**config.mk**
```make
export PLATFORM = asap7
export DESIGN_NAME = drum_motor_driver
export DESIGN_NICKNAME = d
export VERILOG_FILES = /design/src/rtl/drum_motor_driver.sv
export SDC_FILE = /design/constraint.sdc
export NUM_CORES = 1
export LEC_CHECK = 0
export ABC_AREA = 0
export BUFFER_PORTS_ARGS = -buffer_cell BUFx2_ASAP7_75t_R
export CAP_MARGIN = 40
export CORE_UTILIZATION = 25
export CORNER = TC
export CTS_CLUSTER_DIAMETER = 50
export DETAILED_ROUTE_END_ITERATION = 8
export GPL_TIMING_DRIVEN = 0
export SLEW_MARGIN = 20
export SYNTH_ARGS = -nofsm -noshare
export SYNTH_HDL_FRONTEND = slang
export SYNTH_SLANG_ARGS = --single-unit
```
**constraint.sdc**
```tcl
# times in ps, capacitances in fF
create_clock -name clk -period 500 [get_ports clk]
set_input_delay 25 -clock clk [delete_from_list [all_inputs] [get_ports clk]]
set_output_delay 25 -clock clk [all_outputs]
set_load 5 [all_outputs]
```
**src/rtl/drum_motor_driver.sv**
```systemverilog
// ---------------------------------------------------------------------------
// drum_motor_driver
//
// Power-stage sequencer for the wash drum. It turns the level motor request
// (en, driven by M1) into an alternating forward/reverse drive. Each
// direction goes through a soft-start PWM ramp, a fixed run time and a
// dead-time pause, and then the direction reverses. Drive is cut as soon as
// the synchronised door interlock opens. The block then latches FAULT until
// en is dropped.
//
// Ports:
//   clk          system clock; all logic on posedge
//   O            asynchronous active-low reset; clears all state
//   en           motor request, level-sensitive
//   door_closed  door interlock (1 = shut), 2-flop synchronised internally
//   pwm          motor PWM gate, registered
//   dir_fwd      forward bridge enable
//   dir_rev      reverse bridge enable
//   running      1 while ramping or running
//   fault        1 while latched in FAULT
//   reversals    completed direction reversals, saturating at 255
//   state_dbg    current FSM state encoding, for observation only
//
// There is no handshake. en is a plain level, and the outputs are levels
// derived from the registered state.
// ---------------------------------------------------------------------------
module drum_motor_driver #(
    parameter int TICK_DIV    = 50000,
    parameter int RAMP_STEP   = 8,
    parameter int MAX_DUTY    = 200,
    parameter int RUN_TICKS   = 3000,
    parameter int PAUSE_TICKS = 500
) (
    input  logic       clk,
    input  logic       O,
    input  logic       en,
    input  logic       door_closed,
    output logic       pwm,
    output logic       dir_fwd,
    output logic       dir_rev,
    output logic       running,
    output logic       fault,
    output logic [7:0] reversals,
    output logic [2:0] state_dbg
);

    localparam int PW = (TICK_DIV > 1) ? $clog2(TICK_DIV) : 1;

    typedef enum logic [2:0] {
        IDLE  = 3'd0,
        RAMP  = 3'd1,
        RUN   = 3'd2,
        PAUSE = 3'd3,
        FAULT = 3'd4
    } state_t;

    typedef enum logic {
        FWD = 1'b0,
        REV = 1'b1
    } dir_t;

    state_t        state, state_n;
    dir_t          dir, dir_n;
    logic [7:0]    duty, duty_n;
    logic [15:0]   timer, timer_n;
    logic [7:0]    rev_n;
    logic [PW-1:0] presc;
    logic [7:0]    pwm_cnt;
    logic          door_s1, ds;
    logic          tick;
    logic [8:0]    duty_sum;
    logic          drive_n;

    // Time base and PWM carrier are free-running and independent of the FSM.
    assign tick = (presc == PW'(TICK_DIV - 1));

    always_ff @(posedge clk or negedge O) begin
        if (!O) begin
            presc   <= '0;
            pwm_cnt <= '0;
            door_s1 <= 1'b0;
            ds      <= 1'b0;
        end else begin
            presc   <= tick ? '0 : presc + 1'b1;
            pwm_cnt <= pwm_cnt + 8'd1;
            door_s1 <= door_closed;
            ds      <= door_s1;
        end
    end

    // 9-bit sum so the ramp step can never wrap past MAX_DUTY.
    assign duty_sum = {1'b0, duty} + 9'(RAMP_STEP);

    always_comb begin
        state_n = state;
        dir_n   = dir;
        duty_n  = duty;
        timer_n = timer;
        rev_n   = reversals;
        if (!en) begin
            state_n = IDLE;
            dir_n   = FWD;
            duty_n  = 8'd0;
            timer_n = 16'd0;
        end else if (!ds) begin
            state_n = FAULT;
            duty_n  = 8'd0;
            timer_n = 16'd0;
        end else begin
            case (state)
                IDLE: begin
                    state_n = RAMP;
                    dir_n   = FWD;
                    duty_n  = 8'd0;
                    timer_n = 16'd0;
                    rev_n   = 8'd0;
                end
                RAMP: begin
                    if (tick) begin
                        duty_n = (duty_sum >= 9'(MAX_DUTY)) ? 8'(MAX_DUTY) : duty_sum[7:0];
                        if (duty_n == 8'(MAX_DUTY)) begin
                            state_n = RUN;
                            timer_n = 16'd0;
                        end
                    end
                end
                RUN: begin
                    if (tick) begin
                        if (timer == 16'(RUN_TICKS - 1)) begin
                            state_n = PAUSE;
                            duty_n  = 8'd0;
                            timer_n = 16'd0;
                        end else begin
                            timer_n = timer + 16'd1;
                        end
                    end
                end
                PAUSE: begin
                    if (tick) begin
                        if (timer == 16'(PAUSE_TICKS - 1)) begin
                            state_n = RAMP;
                            dir_n   = (dir == FWD) ? REV : FWD;
                            duty_n  = 8'd0;
                            timer_n = 16'd0;
                            rev_n   = (reversals == 8'hFF) ? reversals : reversals + 8'd1;
                        end else begin
                            timer_n = timer + 16'd1;
                        end
                    end
                end
                FAULT: begin
                    duty_n = 8'd0;
                end
                default: begin
                    state_n = IDLE;
                    duty_n  = 8'd0;
                end
            endcase
        end
    end

    // The PWM register is gated by the next state. This lets an en drop or
    // a fault clear the gate on the same edge that leaves RAMP/RUN.
    assign drive_n = (state_n == RAMP) || (state_n == RUN);

    always_ff @(posedge clk or negedge O) begin
        if (!O) begin
            state     <= IDLE;
            dir       <= FWD;
            duty      <= 8'd0;
            timer     <= 16'd0;
            reversals <= 8'd0;
            pwm       <= 1'b0;
        end else begin
            state     <= state_n;
            dir       <= dir_n;
            duty      <= duty_n;
            timer     <= timer_n;
            reversals <= rev_n;
            pwm       <= drive_n && (pwm_cnt < duty_n);
        end
    end

    assign running   = (state == RAMP) || (state == RUN);
    assign fault     = (state == FAULT);
    assign dir_fwd   = running && (dir == FWD);
    assign dir_rev   = running && (dir == REV);
    assign state_dbg = state;

endmodule

```
==> parameters.txt, run 1 <==
Parameter                              Value

Placed design
  # placed instances ... 543
  Detailed placement HPWL ... 690.5 um
  Dpl ws ... 89.28 ps
  Number of buffers added on ports ... 19
  Final RePlAce weighted congestion ... 0.5536
  Cell area reported after detailed placement ... 60.00 um^2

STA
  Setup slack after layout ... 84.43 ps
  Actual transition at the worst max-transition pin ... 146.6 ps
  Period utilization ... 83.11%
  Accumulated negative setup slack ... 0 ps
  Shortest clock period the worst path allows after layout ... 415.6 ps
  Setup-violating endpoint count in the final report ... 0
  RSZ-0062 raised after global routing ... no
  Slew Limit Headroom ... 54.19%
  Number of hold violations in the final report ... 0
  WHS ... 5.786 ps
  Maximum frequency from static timing analysis ... 2406 MHz
  Final Slew Violations ... 0
  Setup clock skew after layout ... 4.011 ps

Detailed routing
  Violation count after the first detailed-route iteration ... 66
  Drt drc ... 0
  Final routed wirelength across all metal layers ... 935 um
  Total via count after detailed routing ... 3567
  Pre-Repair DR Iteration Count ... 4
  Vias per cell ... 6.291
  Post-DR wirelength/cell ... 1.649 um
  ANT nets after route ... 0

Synthesis
  Number of warnings reported in the yosys synthesis log ... 1
  Area leader, netlist ... DFFASRHQNx1
  Avg Cell Area, Syn ... 0.1478 um^2
  Cell area after synthesis ... 52.47 um^2
  Post-synthesis sequential area ratio ... 45.51%
  Yosys top cell area share ... 45.51%
  Largest cells by area after synthesis ... DFFASRHQNx1, OR3x1, XOR2x2, OAI21x1, OA21x2
  Synthesis-stage register bit count ... 63
  Unique cell type count in the Yosys netlist ... 34
  Number of standard cells after synthesis ... 355

Critical path
  Most repeated library cell on the critical path ... OR3x1
  Type of element capturing the critical path ... register
  Crit path largest cell delay ... 81 ps
  CP cell instances ... OR3x1 -> OR5x1 -> OR3x1 -> AND3x2 -> BUFx6f -> OA211x2 -> OR3x1 -> OR5x1 -> OA211x2
  Worst Path Required ... 557 ps
  Critical Path Source Type ... register
  Master of the slowest instance on the critical path ... DFFASRHQNx1
  Setup Crit Path Kind ... reg2reg
  Arrival time of the worst setup path ... 473 ps
  Largest fanout of any net on the critical path ... 8

Global route
  Global-route M3 utilization ... 8.654%
  First-pass GRT wire length ... 1521 um
  M4 usage ... 1.442%
  Aggregate global-route resource usage ... 4.362%
  Busiest grt layer ... M2
  Global-route congestion overflow total ... 0
  M2 global-route usage ... 9.719%
  Vias in the first global route ... 3264
  Maximum number of pins on one net before global-route repair ... 33

Worst hold path
  Class of the most critical hold timing path ... in2reg

Floorplan
  Boundary pin count ... 20
  Initial Utilization ... 25.43%
  Die area ... 271.8 um^2
  Std-Cell Rows ... 53
  Vertical die dimension ... 16.49 um
  Die Wd ... 16.49 um
  Core outline area ... 206.3 um^2

CTS
  # resized after CTS ... 0
  CTS sink count ... 63
  TritonCTS clock tree ... built
  Clk root buf ... BUFx4
  Clock buffers created by TritonCTS ... 9
  Maximum buffer depth of the clock tree ... 2
  CTS clock-pin slew for the worst setup and hold paths ... 20 ps
  Clock latency reported for the late side of the worst-skew pair ... 62 ps
  Number of levels the H-tree was split into ... 3

Power
  Leak Pwr ... 47.48 nW
  Tot Pwr ... 0.2572 mW
  Power per standard cell area ... 4100 mW/mm^2
  Max rail drop VDD ... 1.260 mV

Job
  Max Cap Violations ... 0

Layout
  Fraction of final layout cells with drive strength greater than 1 ... 30.80%
  Final nets ... 460
  Final antenna diode count ... 0
  Design Area, Final ... 62.74 um^2
  Final Instance Count excl. Fillers ... 567
  Post-Route Utilization ... 30.41%
  Synth-to-Final Area Change ... 19.56%

Status
  Result of the run ... finished, final reports clean
[critical path, delay by kind of cell, from the launching register on]
| kind | cells | cell delay [ps] |
|---|---|---|
| buffers and inverters | 1 | 20 |
| flip-flops | 1 | 81 |
| AO/OA/AOI/OAI | 2 | 71 |
| AND/OR/NAND/NOR | 6 | 236 |
[cell usage in the layout (no fill, tap or decap), types with 13 or more instances in the layout]
master / count
NOR2x1: 13
INVx1: 33
OR2x2: 17
BUFx2: 33
AND3x1: 19
NAND2x1: 13
OA21x2: 19
XOR2x2: 14
OAI21x1: 18
DFFASRHQNx1: 63
TIEHIx1: 63
AO21x1: 19
OR3x1: 33
AND2x2: 21
[registers in the layout, summed over array words and instances (netlist names)]
| name | cells |
|---|---|
| dir | 1 |
| door_s1 | 1 |
| ds | 1 |
| duty | 8 |
| presc | 16 |
| pwm | 1 |
| pwm_cnt | 8 |
| reversals | 8 |
| state_dbg | 3 |
| timer | 16 |
[layer usage]
| layer | share of wire, % | wire length, um |
|---|---|---|
| M7 | 0 | 0 |
| M6 | 0 | 0 |
| M5 | 2.7 | 25 |
| M3 | 50 | 469 |
| M2 | 41 | 379 |
| M4 | 6.4 | 60 |
[logic make-up (layout without fill, tap and decap cells)]
kind of cell             count (synthesis)  count (layout)  share of synthesized area [%]
XOR/XNOR                                19              19                          5.835
AO/OA/AOI/OAI                           80              80                          17.48
other                                    1              63                        0.08336
flip-flops                              63              63                          45.51
adder cells (fa/ha/maj)                  2               2                         0.5001
buffers and inverters                   42              86                          4.307
AND/OR/NAND/NOR                        148             148                          26.29
[synthesized netlist by cell type]
library cell	number
DFFASRHQNx1	63
INVx1	33
OR3x1	33
AND2x2	21
AND3x1	19
AO21x1	19
OA21x2	19
OAI21x1	18
OR2x2	17
XOR2x2	14
NAND2x1	13
NOR2x1	13
OR4x1	11
AND4x1	9
OA211x2	7
BUFx2	6
OR5x1	6
AOI21x1	5
NAND3x1	4
XNOR2x2	4
OA31x2	3
AO221x1	2
AOI211x1	2
BUFx6f	2
MAJx2	2
OAI22x1	2
AND3x2	1
AO211x2	1
AO22x1	1
AO32x1	1
BUFx3	1
NOR3x1	1
TIEHIx1	1
XNOR2x1	1
[report_power, final]
part	switching, mW	internal, mW
logic	0.0189	0.0104
registers	0.00335	0.0912
clock network	0.0526	0.0807
[path summary, 6_finish.rpt]
path                       startpoint           end  slack, ps  cells past startpoint
min in group asynchronous           O    pwm_cnt[2]         17                      5
hold reg to reg               door_s1            ds         46                      1
setup / recovery             timer[1]           pwm         84                      9
hold / removal                     en  state_dbg[2]          6                      3
setup reg to reg             timer[1]           pwm         84                      9
max in group asynchronous           O      presc[8]        412                      5
[area by class of cell]
cell class,count,area (um^2)
fill,945,143.6
multi-input combinational,249,26.29
sequential,63,23.88
tap,106,3.091
tie,63,2.756
timing repair buffer,28,2.304
clock buffer,16,2.158
inverter,33,1.443
buffer,9,0.8165
[repair_timing]
action,in CTS,in global routing
setup buffers,0,0
hold buffers,7,1
endpoints found under the hold margin,35,2
No activity file was read; power rests on OpenSTA's default activity.
==> run 2, diff against run 1 <==
==> constraint.sdc (replaced) <==
# times in ps, capacitances in fF
create_clock -name clk -period 370 [get_ports clk]
set_input_delay 18.5 -clock clk [delete_from_list [all_inputs] [get_ports clk]]
set_output_delay 18.5 -clock clk [all_outputs]
set_load 5 [all_outputs]
==> run 2 against run 1 <==
Net effect:
- the flow now finishes with violations (setup timing)
- combinational power increased by 42%
- power grew 21%
- global-route usage grew 0.37 points
- cell count is 6.5% higher
- sequential cell count is the same
- clock power grew 6%
- wire length up 7.8%
- setup slack got worse by 96 ps
- sequential power rose by 35%
- critical path type unchanged
==> parameters.txt, run 2 (synthesis results as in run 1) <==
Parameter                              Value

Status
  Result of the run ... complete, but fails checks (was finished, final reports clean)
  Violated checks ... setup timing

Layout
  Fraction of final layout cells with drive strength greater than 1 ... 36.95% (was 30.80%)
  Sequential standard cell area ... 23.88 um^2 (unchanged)
  Design Area, Final ... 65.90 um^2 (was 62.74 um^2)
  Leading cell types in the layout, fill and taps excluded ... DFFASRHQNx1, TIEHIx1, BUFx3 (was DFFASRHQNx1, TIEHIx1, INVx1, BUFx2, OR3x1)
  Largest registers ranked by flip-flop count ... presc (16), timer (16) (unchanged)
  Multi-input gate area in the final layout ... 26.62 um^2 (was 26.29 um^2)
  Count of filler cells inserted in the layout ... 972 (was 945)
  Final Instance Count excl. Fillers ... 604 (was 567)
  Synth-to-Final Area Change ... 25.59% (was 19.56%)
  Final nets ... 499 (was 460)
  Final antenna diode count ... 0 (unchanged)

STA
  Maximum frequency from static timing analysis ... 2621 MHz (was 2406 MHz)
  Shortest clock period the worst path allows after layout ... 381.5 ps (was 415.6 ps)
  Number of hold violations in the final report ... 0 (unchanged)
  Setup slack after layout ... -11.52 ps (was 84.43 ps)
  Setup-violating endpoint count in the final report ... 1 (was 0)
  Final Slew Violations ... 0 (unchanged)
  Setup clock skew after layout ... 3.921 ps (was 4.011 ps)
  Period utilization ... 103.1% (was 83.11%)
  Slew Limit Headroom ... 61.97% (was 54.19%)
  Accumulated negative setup slack ... -11.52 ps (was 0 ps)
  Actual transition at the worst max-transition pin ... 121.7 ps (was 146.6 ps)
  RSZ-0062 raised after global routing ... yes (was no)

Placed design
  Final RePlAce weighted congestion ... 0.5572 (was 0.5536)
  Detailed placement HPWL ... 704.8 um (was 690.5 um)
  Cell area reported after detailed placement ... 60.13 um^2 (was 60.00 um^2)
  # placed instances ... 543 (unchanged)
  Number of buffers added on ports ... 19 (unchanged)

Global route
  M4 usage ... 1.530% (was 1.442%)
  Maximum number of pins on one net before global-route repair ... 37 (was 33)
  Busiest grt layer ... M2 (unchanged)
  M2 global-route usage ... 10.64% (was 9.719%)
  Aggregate global-route resource usage ... 4.733% (was 4.362%)
  Global-route congestion overflow total ... 0 (unchanged)
  First-pass GRT wire length ... 1645 um (was 1521 um)
  Global-route M3 utilization ... 9.341% (was 8.654%)
  Vias in the first global route ... 3415 (was 3264)

Power
  Comb pwr share ... 13.5% (was 11.4%)
  Total net switching power ... 0.09759 mW (was 0.07483 mW)
  Leak Pwr ... 54.99 nW (was 47.48 nW)
  Switching share of power ... 31.45% (was 29.09%)
  Power share of the sequential group ... 41.1% (was 36.8%)
  Power per standard cell area ... 4709 mW/mm^2 (was 4100 mW/mm^2)
  Max rail drop VDD ... 1.154 mV (was 1.260 mV)
  Part of the power in the clock network ... 45.4% (was 51.8%)
  Cell internal pwr ... 0.2127 mW (was 0.1823 mW)

Critical path
  Type of element capturing the critical path ... register (unchanged)
  Critical Path Source Type ... register (unchanged)
  Worst Path Required ... 426 ps (was 557 ps)
  Arrival time of the worst setup path ... 437 ps (was 473 ps)
  Master of the slowest instance on the critical path ... DFFASRHQNx1 (unchanged)
  CP cell instances ... BUFx6f -> OR3x1 -> OR5x1 -> OR3x1 -> AND3x4 -> OA211x2 -> OR3x1 -> OR5x1 -> OA211x2 (was OR3x1 -> OR5x1 -> OR3x1 -> AND3x2 -> BUFx6f -> OA211x2 -> OR3x1 -> OR5x1 -> OA211x2)
  Largest fanout of any net on the critical path ... 5 (was 8)
  Setup Crit Path Kind ... reg2reg (unchanged)
  Most repeated library cell on the critical path ... OR3x1 (unchanged)
  Crit path largest cell delay ... 63 ps (was 81 ps)

Floorplan
  Initial Utilization ... 25.43% (unchanged)
  Boundary pin count ... 20 (unchanged)
  Std-Cell Rows ... 53 (unchanged)
  Die area ... 271.8 um^2 (unchanged)
  Core outline area ... 206.3 um^2 (unchanged)
  Vertical die dimension ... 16.49 um (unchanged)
  Die Wd ... 16.49 um (unchanged)

Detailed routing
  Vias per cell ... 6.258 (was 6.291)
  Drt drc ... 0 (unchanged)
  Pre-Repair DR Iteration Count ... 4 (unchanged)
  Post-DR wirelength/cell ... 1.669 um (was 1.649 um)
  Total via count after detailed routing ... 3780 (was 3567)
  Final routed wirelength across all metal layers ... 1008 um (was 935 um)
  ANT nets after route ... 0 (unchanged)
  Violation count after the first detailed-route iteration ... 73 (was 66)

CTS
  Number of levels the H-tree was split into ... 3 (unchanged)
  Clk root buf ... BUFx4 (unchanged)
  Maximum buffer depth of the clock tree ... 2 (unchanged)
  TritonCTS clock tree ... built (unchanged)
  Clock buffers created by TritonCTS ... 9 (unchanged)
  Clock latency reported for the late side of the worst-skew pair ... 62 ps (about the same)
  CTS sink count ... 63 (unchanged)
  CTS clock-pin slew for the worst setup and hold paths ... 20 ps (about the same)

Worst hold path
  Class of the most critical hold timing path ... in2reg (unchanged)

Job
  Max Cap Violations ... 0 (unchanged)
run 2: critical path, delay by kind of cell (launching register included):
kind	cells	cell delay, ps
AOI/OAI and AO/OA	2	72
buffers and inverters	1	23
DFF	1	63
and+or+nand+nor	6	215
run 2: worst paths after layout:
kind	slack, ps	startpoint	end	depth (start not counted)
worst min register to register	50	door_s1	ds	1
worst min-delay path	4	en	dir	3
worst max register to register	-12	timer[0]	pwm	9
worst max-delay path	-12	timer[0]	pwm	9
min in group asynchronous	9	O	reversals[3]	5
max in group asynchronous	297	O	pwm_cnt[1]	5
run 2: stage by stage:
stage	hold WS [ps]	worst slack (ps)	power, mW	util, %
5_1_grt	0.4983	-17.98	0.3226	31.94
4_1_cts	0.6260	-10.26	0.3124	31.46
3_3_place_gp	25.08	-31.93	0.1684	28.98
6_report	3.973	-11.52	0.3103	31.94
2_1_floorplan	-2.663	-15.02	0.1578	-
3_5_place_dp	24.74	-34.07	0.1699	29.14
run 2: timing repair:
item | CTS | global route
pin swaps | 13 | 9
resized for setup | 1 | 5
cloned | 0 | 0
setup buffers | 30 | 9
setup endpoints to repair | 16 | 12
hold endpoints to repair | 32 | 0
hold buffers | 9 | 0
run 2: power groups by stage:
stage	sequential [mW]	clock, mW	combinational [mW]
finish	0.128	0.141	0.0418
global route	0.128	0.151	0.0441
global placement	0.131	0	0.0370
floorplan	0.131	0	0.0270
CTS	0.128	0.144	0.0414
detailed placement	0.131	0	0.0385
run 2: layout make-up:
| cell class | instances | share of cell area, % |
|---|---|---|
| Inverter | 33 | 2.212 |
| Clock buffer | 14 | 2.345 |
| Multi-Input combinational cell | 249 | 40.40 |
| Sequential cell | 63 | 36.24 |
| Timing Repair Buffer | 68 | 8.783 |
| Tie cell | 63 | 4.181 |
| Buffer | 8 | 1.150 |
| Tap cell | 106 | 4.690 |
run 2: routing by layer:
metal,up-vias,routed length [um],part of all wire (%)
M1,1458,-,-
M2,2150,391,39
M3,152,517,51
M4,18,77,7.6
M5,2,21,2.1
M6,0,0,0
M7,-,0,0
==> run 3, diff against run 2 <==
--- a/config.mk
+++ b/config.mk
@@ -13,6 +13,7 @@
 export CTS_CLUSTER_DIAMETER = 50
 export DETAILED_ROUTE_END_ITERATION = 8
 export GPL_TIMING_DRIVEN = 0
+export PLACE_DENSITY = 0.4
 export SLEW_MARGIN = 20
 export SYNTH_ARGS = -nofsm -noshare
 export SYNTH_HDL_FRONTEND = slang
==> run 3 against run 2 <==
Net effect:
- the flow still finishes with violations (setup timing)
- sequential cell count unchanged
- setup slack worse by 2.2 ps
- worst hold slack better by 1.1 ps
- count of clock-buffer cells in the layout up 1
- clock power up 18%
- cell area up 1.4%
- sequential power about the same
- clock skew up 0.74 ps
- power up 8.3%
- core utilization up 0.45 points
- wire length up 3.4%
- critical path type unchanged
- critical endpoint unchanged
==> parameters.txt, run 3 (synthesis results as in run 1) <==
Parameter                              Value

STA
  RSZ-0062 raised after global routing ... yes (unchanged)
  Slew Limit Headroom ... 57.13% (was 61.97%)
  Setup-violating endpoint count in the final report ... 1 (unchanged)
  Setup slack after layout ... -13.68 ps (was -11.52 ps)
  Maximum frequency from static timing analysis ... 2606 MHz (was 2621 MHz)
  Period utilization ... 103.7% (was 103.1%)
  Setup clock skew after layout ... 4.657 ps (was 3.921 ps)
  Number of hold violations in the final report ... 0 (unchanged)
  Shortest clock period the worst path allows after layout ... 383.7 ps (was 381.5 ps)
  Actual transition at the worst max-transition pin ... 137.2 ps (was 121.7 ps)
  Final Slew Violations ... 0 (unchanged)

CTS
  CTS clock-pin slew for the worst setup and hold paths ... 22 ps (was 20 ps)
  CTS sink count ... 63 (unchanged)
  Number of levels the H-tree was split into ... 3 (unchanged)
  Clk root buf ... BUFx4 (unchanged)
  Clock latency reported for the late side of the worst-skew pair ... 64 ps (was 62 ps)
  TritonCTS clock tree ... built (unchanged)
  Clock buffers created by TritonCTS ... 9 (unchanged)
  Maximum buffer depth of the clock tree ... 2 (unchanged)

Critical path
  CP Depth ... 9 (unchanged)
  Capture point of the worst path ... pwm (unchanged)
  CP cell instances ... BUFx3 -> OR2x2 -> OR5x1 -> OR3x1 -> AND3x4 -> OA211x2 -> OR3x1 -> OR5x1 -> OA211x2 (was BUFx6f -> OR3x1 -> OR5x1 -> OR3x1 -> AND3x4 -> OA211x2 -> OR3x1 -> OR5x1 -> OA211x2)
  Family with the most delay on the worst path ... simple AND/OR/NAND/NOR gates (unchanged)
  Type of element capturing the critical path ... register (unchanged)
  Reg-to-Reg Start ... timer[4] (was timer[0])
  Crit path largest cell delay ... 63 ps (about the same)
  Setup Crit Path Kind ... reg2reg (unchanged)
  Reg2Reg Depth ... 9 (unchanged)
  Worst path buffer plus inverter count ... 1 (unchanged)
  Critical Path Source Type ... register (unchanged)
  Setup slack, reg-to-reg ... -14 ps (was -12 ps)
  Crit. Startpoint ... timer[4] (was timer[0])
  Master of the slowest instance on the critical path ... DFFASRHQNx1 (unchanged)
  Worst Path Required ... 427 ps (was 426 ps)
  Arrival time of the worst setup path ... 440 ps (was 437 ps)
  Largest fanout of any net on the critical path ... 6 (was 5)
  Critical register-to-register path endpoint ... pwm (unchanged)

Global route
  Aggregate global-route resource usage ... 4.978% (was 4.733%)
  First-pass GRT wire length ... 1709 um (was 1645 um)
  Global-route congestion overflow total ... 0 (unchanged)
  Vias in the first global route ... 3442 (was 3415)
  Maximum number of pins on one net before global-route repair ... 35 (was 37)

Status
  Result of the run ... complete, but fails checks (unchanged)
  Violated checks ... setup timing (unchanged)

Worst hold path
  Worst Min Path Start ... door_closed (was en)
  Class of the most critical hold timing path ... in2reg (unchanged)

Placed design
  Cell area reported after detailed placement ... 60.13 um^2 (unchanged)
  Number of buffers added on ports ... 19 (unchanged)
  Detailed placement HPWL ... 723.6 um (was 704.8 um)
  Final RePlAce weighted congestion ... 0.5136 (was 0.5572)

Floorplan
  Die Wd ... 16.49 um (unchanged)
  Initial Utilization ... 25.43% (unchanged)
  Core outline area ... 206.3 um^2 (unchanged)
  Std-Cell Rows ... 53 (unchanged)
  Die area ... 271.8 um^2 (unchanged)
  Boundary pin count ... 20 (unchanged)
  Vertical die dimension ... 16.49 um (unchanged)

Job
  Max Cap Violations ... 0 (unchanged)

Power
  Part of the power in the clock network ... 49.5% (was 45.4%)
  Comb pwr share ... 12.6% (was 13.5%)
  Leak Pwr ... 56.69 nW (was 54.99 nW)
  Tot Pwr ... 0.3359 mW (was 0.3103 mW)
  Total net switching power ... 0.1043 mW (was 0.09759 mW)
  Power share of the sequential group ... 37.9% (was 41.1%)
  Power per standard cell area ... 5026 mW/mm^2 (was 4709 mW/mm^2)
  Max rail drop VDD ... 2.106 mV (was 1.154 mV)
  Cell internal pwr ... 0.2316 mW (was 0.2127 mW)
  Switching share of power ... 31.04% (was 31.45%)

Layout
  Sequential standard cell area ... 23.88 um^2 (unchanged)
  Count of filler cells inserted in the layout ... 1042 (was 972)
  Synth-to-Final Area Change ... 27.37% (was 25.59%)
  Final nets ... 505 (was 499)
  Final antenna diode count ... 0 (unchanged)
  Multi-input gate area in the final layout ... 26.62 um^2 (unchanged)
  Fraction of final layout cells with drive strength greater than 1 ... 37.94% (was 36.95%)
  Largest registers ranked by flip-flop count ... presc (16), timer (16) (unchanged)
  Design Area, Final ... 66.83 um^2 (was 65.90 um^2)
  Leading cell types in the layout, fill and taps excluded ... DFFASRHQNx1, TIEHIx1, BUFx3 (unchanged)

Detailed routing
  Vias per cell ... 6.016 (was 6.258)
  ANT nets after route ... 0 (unchanged)
  Pre-Repair DR Iteration Count ... 3 (was 4)
  Drt drc ... 0 (unchanged)
  Post-DR wirelength/cell ... 1.703 um (was 1.669 um)
  Violation count after the first detailed-route iteration ... 84 (was 73)
  Final routed wirelength across all metal layers ... 1042 um (was 1008 um)
  Total via count after detailed routing ... 3682 (was 3780)
-- run 3: cell count changes in the layout (fill, tap and decap cells not counted) --
cell	change
BUFx10	+1
BUFx2	+1
BUFx3	+3
BUFx6f	+1
BUFx8	+1
INVx3	+1
-- run 3: metrics by stage --
step	cells	hold slack, ps	TNS, ps	utilization [%]	worst slack (ps)
3_5_place_dp	543	24.10	-173.5	29.14	-33.04
4_1_cts	599	0.5100	-15.14	31.81	-15.14
6_report	612	5.037	-13.68	32.39	-13.68
5_1_grt	612	0.2628	-23.44	32.39	-22.09
3_3_place_gp	542	24.02	-167.5	28.98	-32.28
2_1_floorplan	417	-2.663	-16.76	-	-15.02
-- run 3: per-layer routing --
layer  wire length, um  vias to the layer above  track usage [%]
M3                 510                       68            9.780
M5                  16                        0            1.221
M1                   -                     1473                -
M6                   0                        0                0
M4                  42                       15            1.883
M7                   0                        -                0
M2                 473                     2126            11.46
-- run 3: cell type report --
type / count / area share [%]
clock inverter: 1 / 0.1091
sequential: 63 / 35.73
tie: 63 / 4.123
inverter: 33 / 2.182
clock buffer: 15 / 2.771
tap: 106 / 4.625
multi-input combinational: 249 / 39.83
timing repair buffer: 74 / 9.511
buffer: 8 / 1.113
-- run 3: power groups by stage --
stage          combinational [mW]  clock, mW  sequential, mW
3_3_place_gp               0.0377          0           0.132
2_1_floorplan              0.0270          0           0.131
5_1_grt                    0.0452      0.178           0.128
3_5_place_dp               0.0389          0           0.132
4_1_cts                    0.0427      0.171           0.127
6_report                   0.0423      0.166           0.127
-- run 3: worst min-delay path by stage --
| stage | end | depth (start not counted) |
|---|---|---|
| floorplan | dir | 0 |
| global placement | door_s1 | 1 |
| detailed placement | door_s1 | 1 |
| CTS | dir | 3 |
| global route | door_s1 | 4 |
| finish | door_s1 | 4 |
-- run 3: timing repair --
action,4_1_cts,5_1_grt
setup buffers,32,12
endpoints found under the setup margin,15,15
gates resized for setup,3,2
cloned,0,0
hold buffers,9,1
pin swaps,12,15
endpoints found under the hold margin,33,1
-- run 3: worst register-to-register path, stage delays in order, from the launching register on --
cell,delay (ps)
DFFASRHQNx1,63
BUFx3,24
OR2x2,26
OR5x1,52
OR3x1,37
AND3x4,31
OA211x2,37
OR3x1,30
OR5x1,43
OA211x2,36
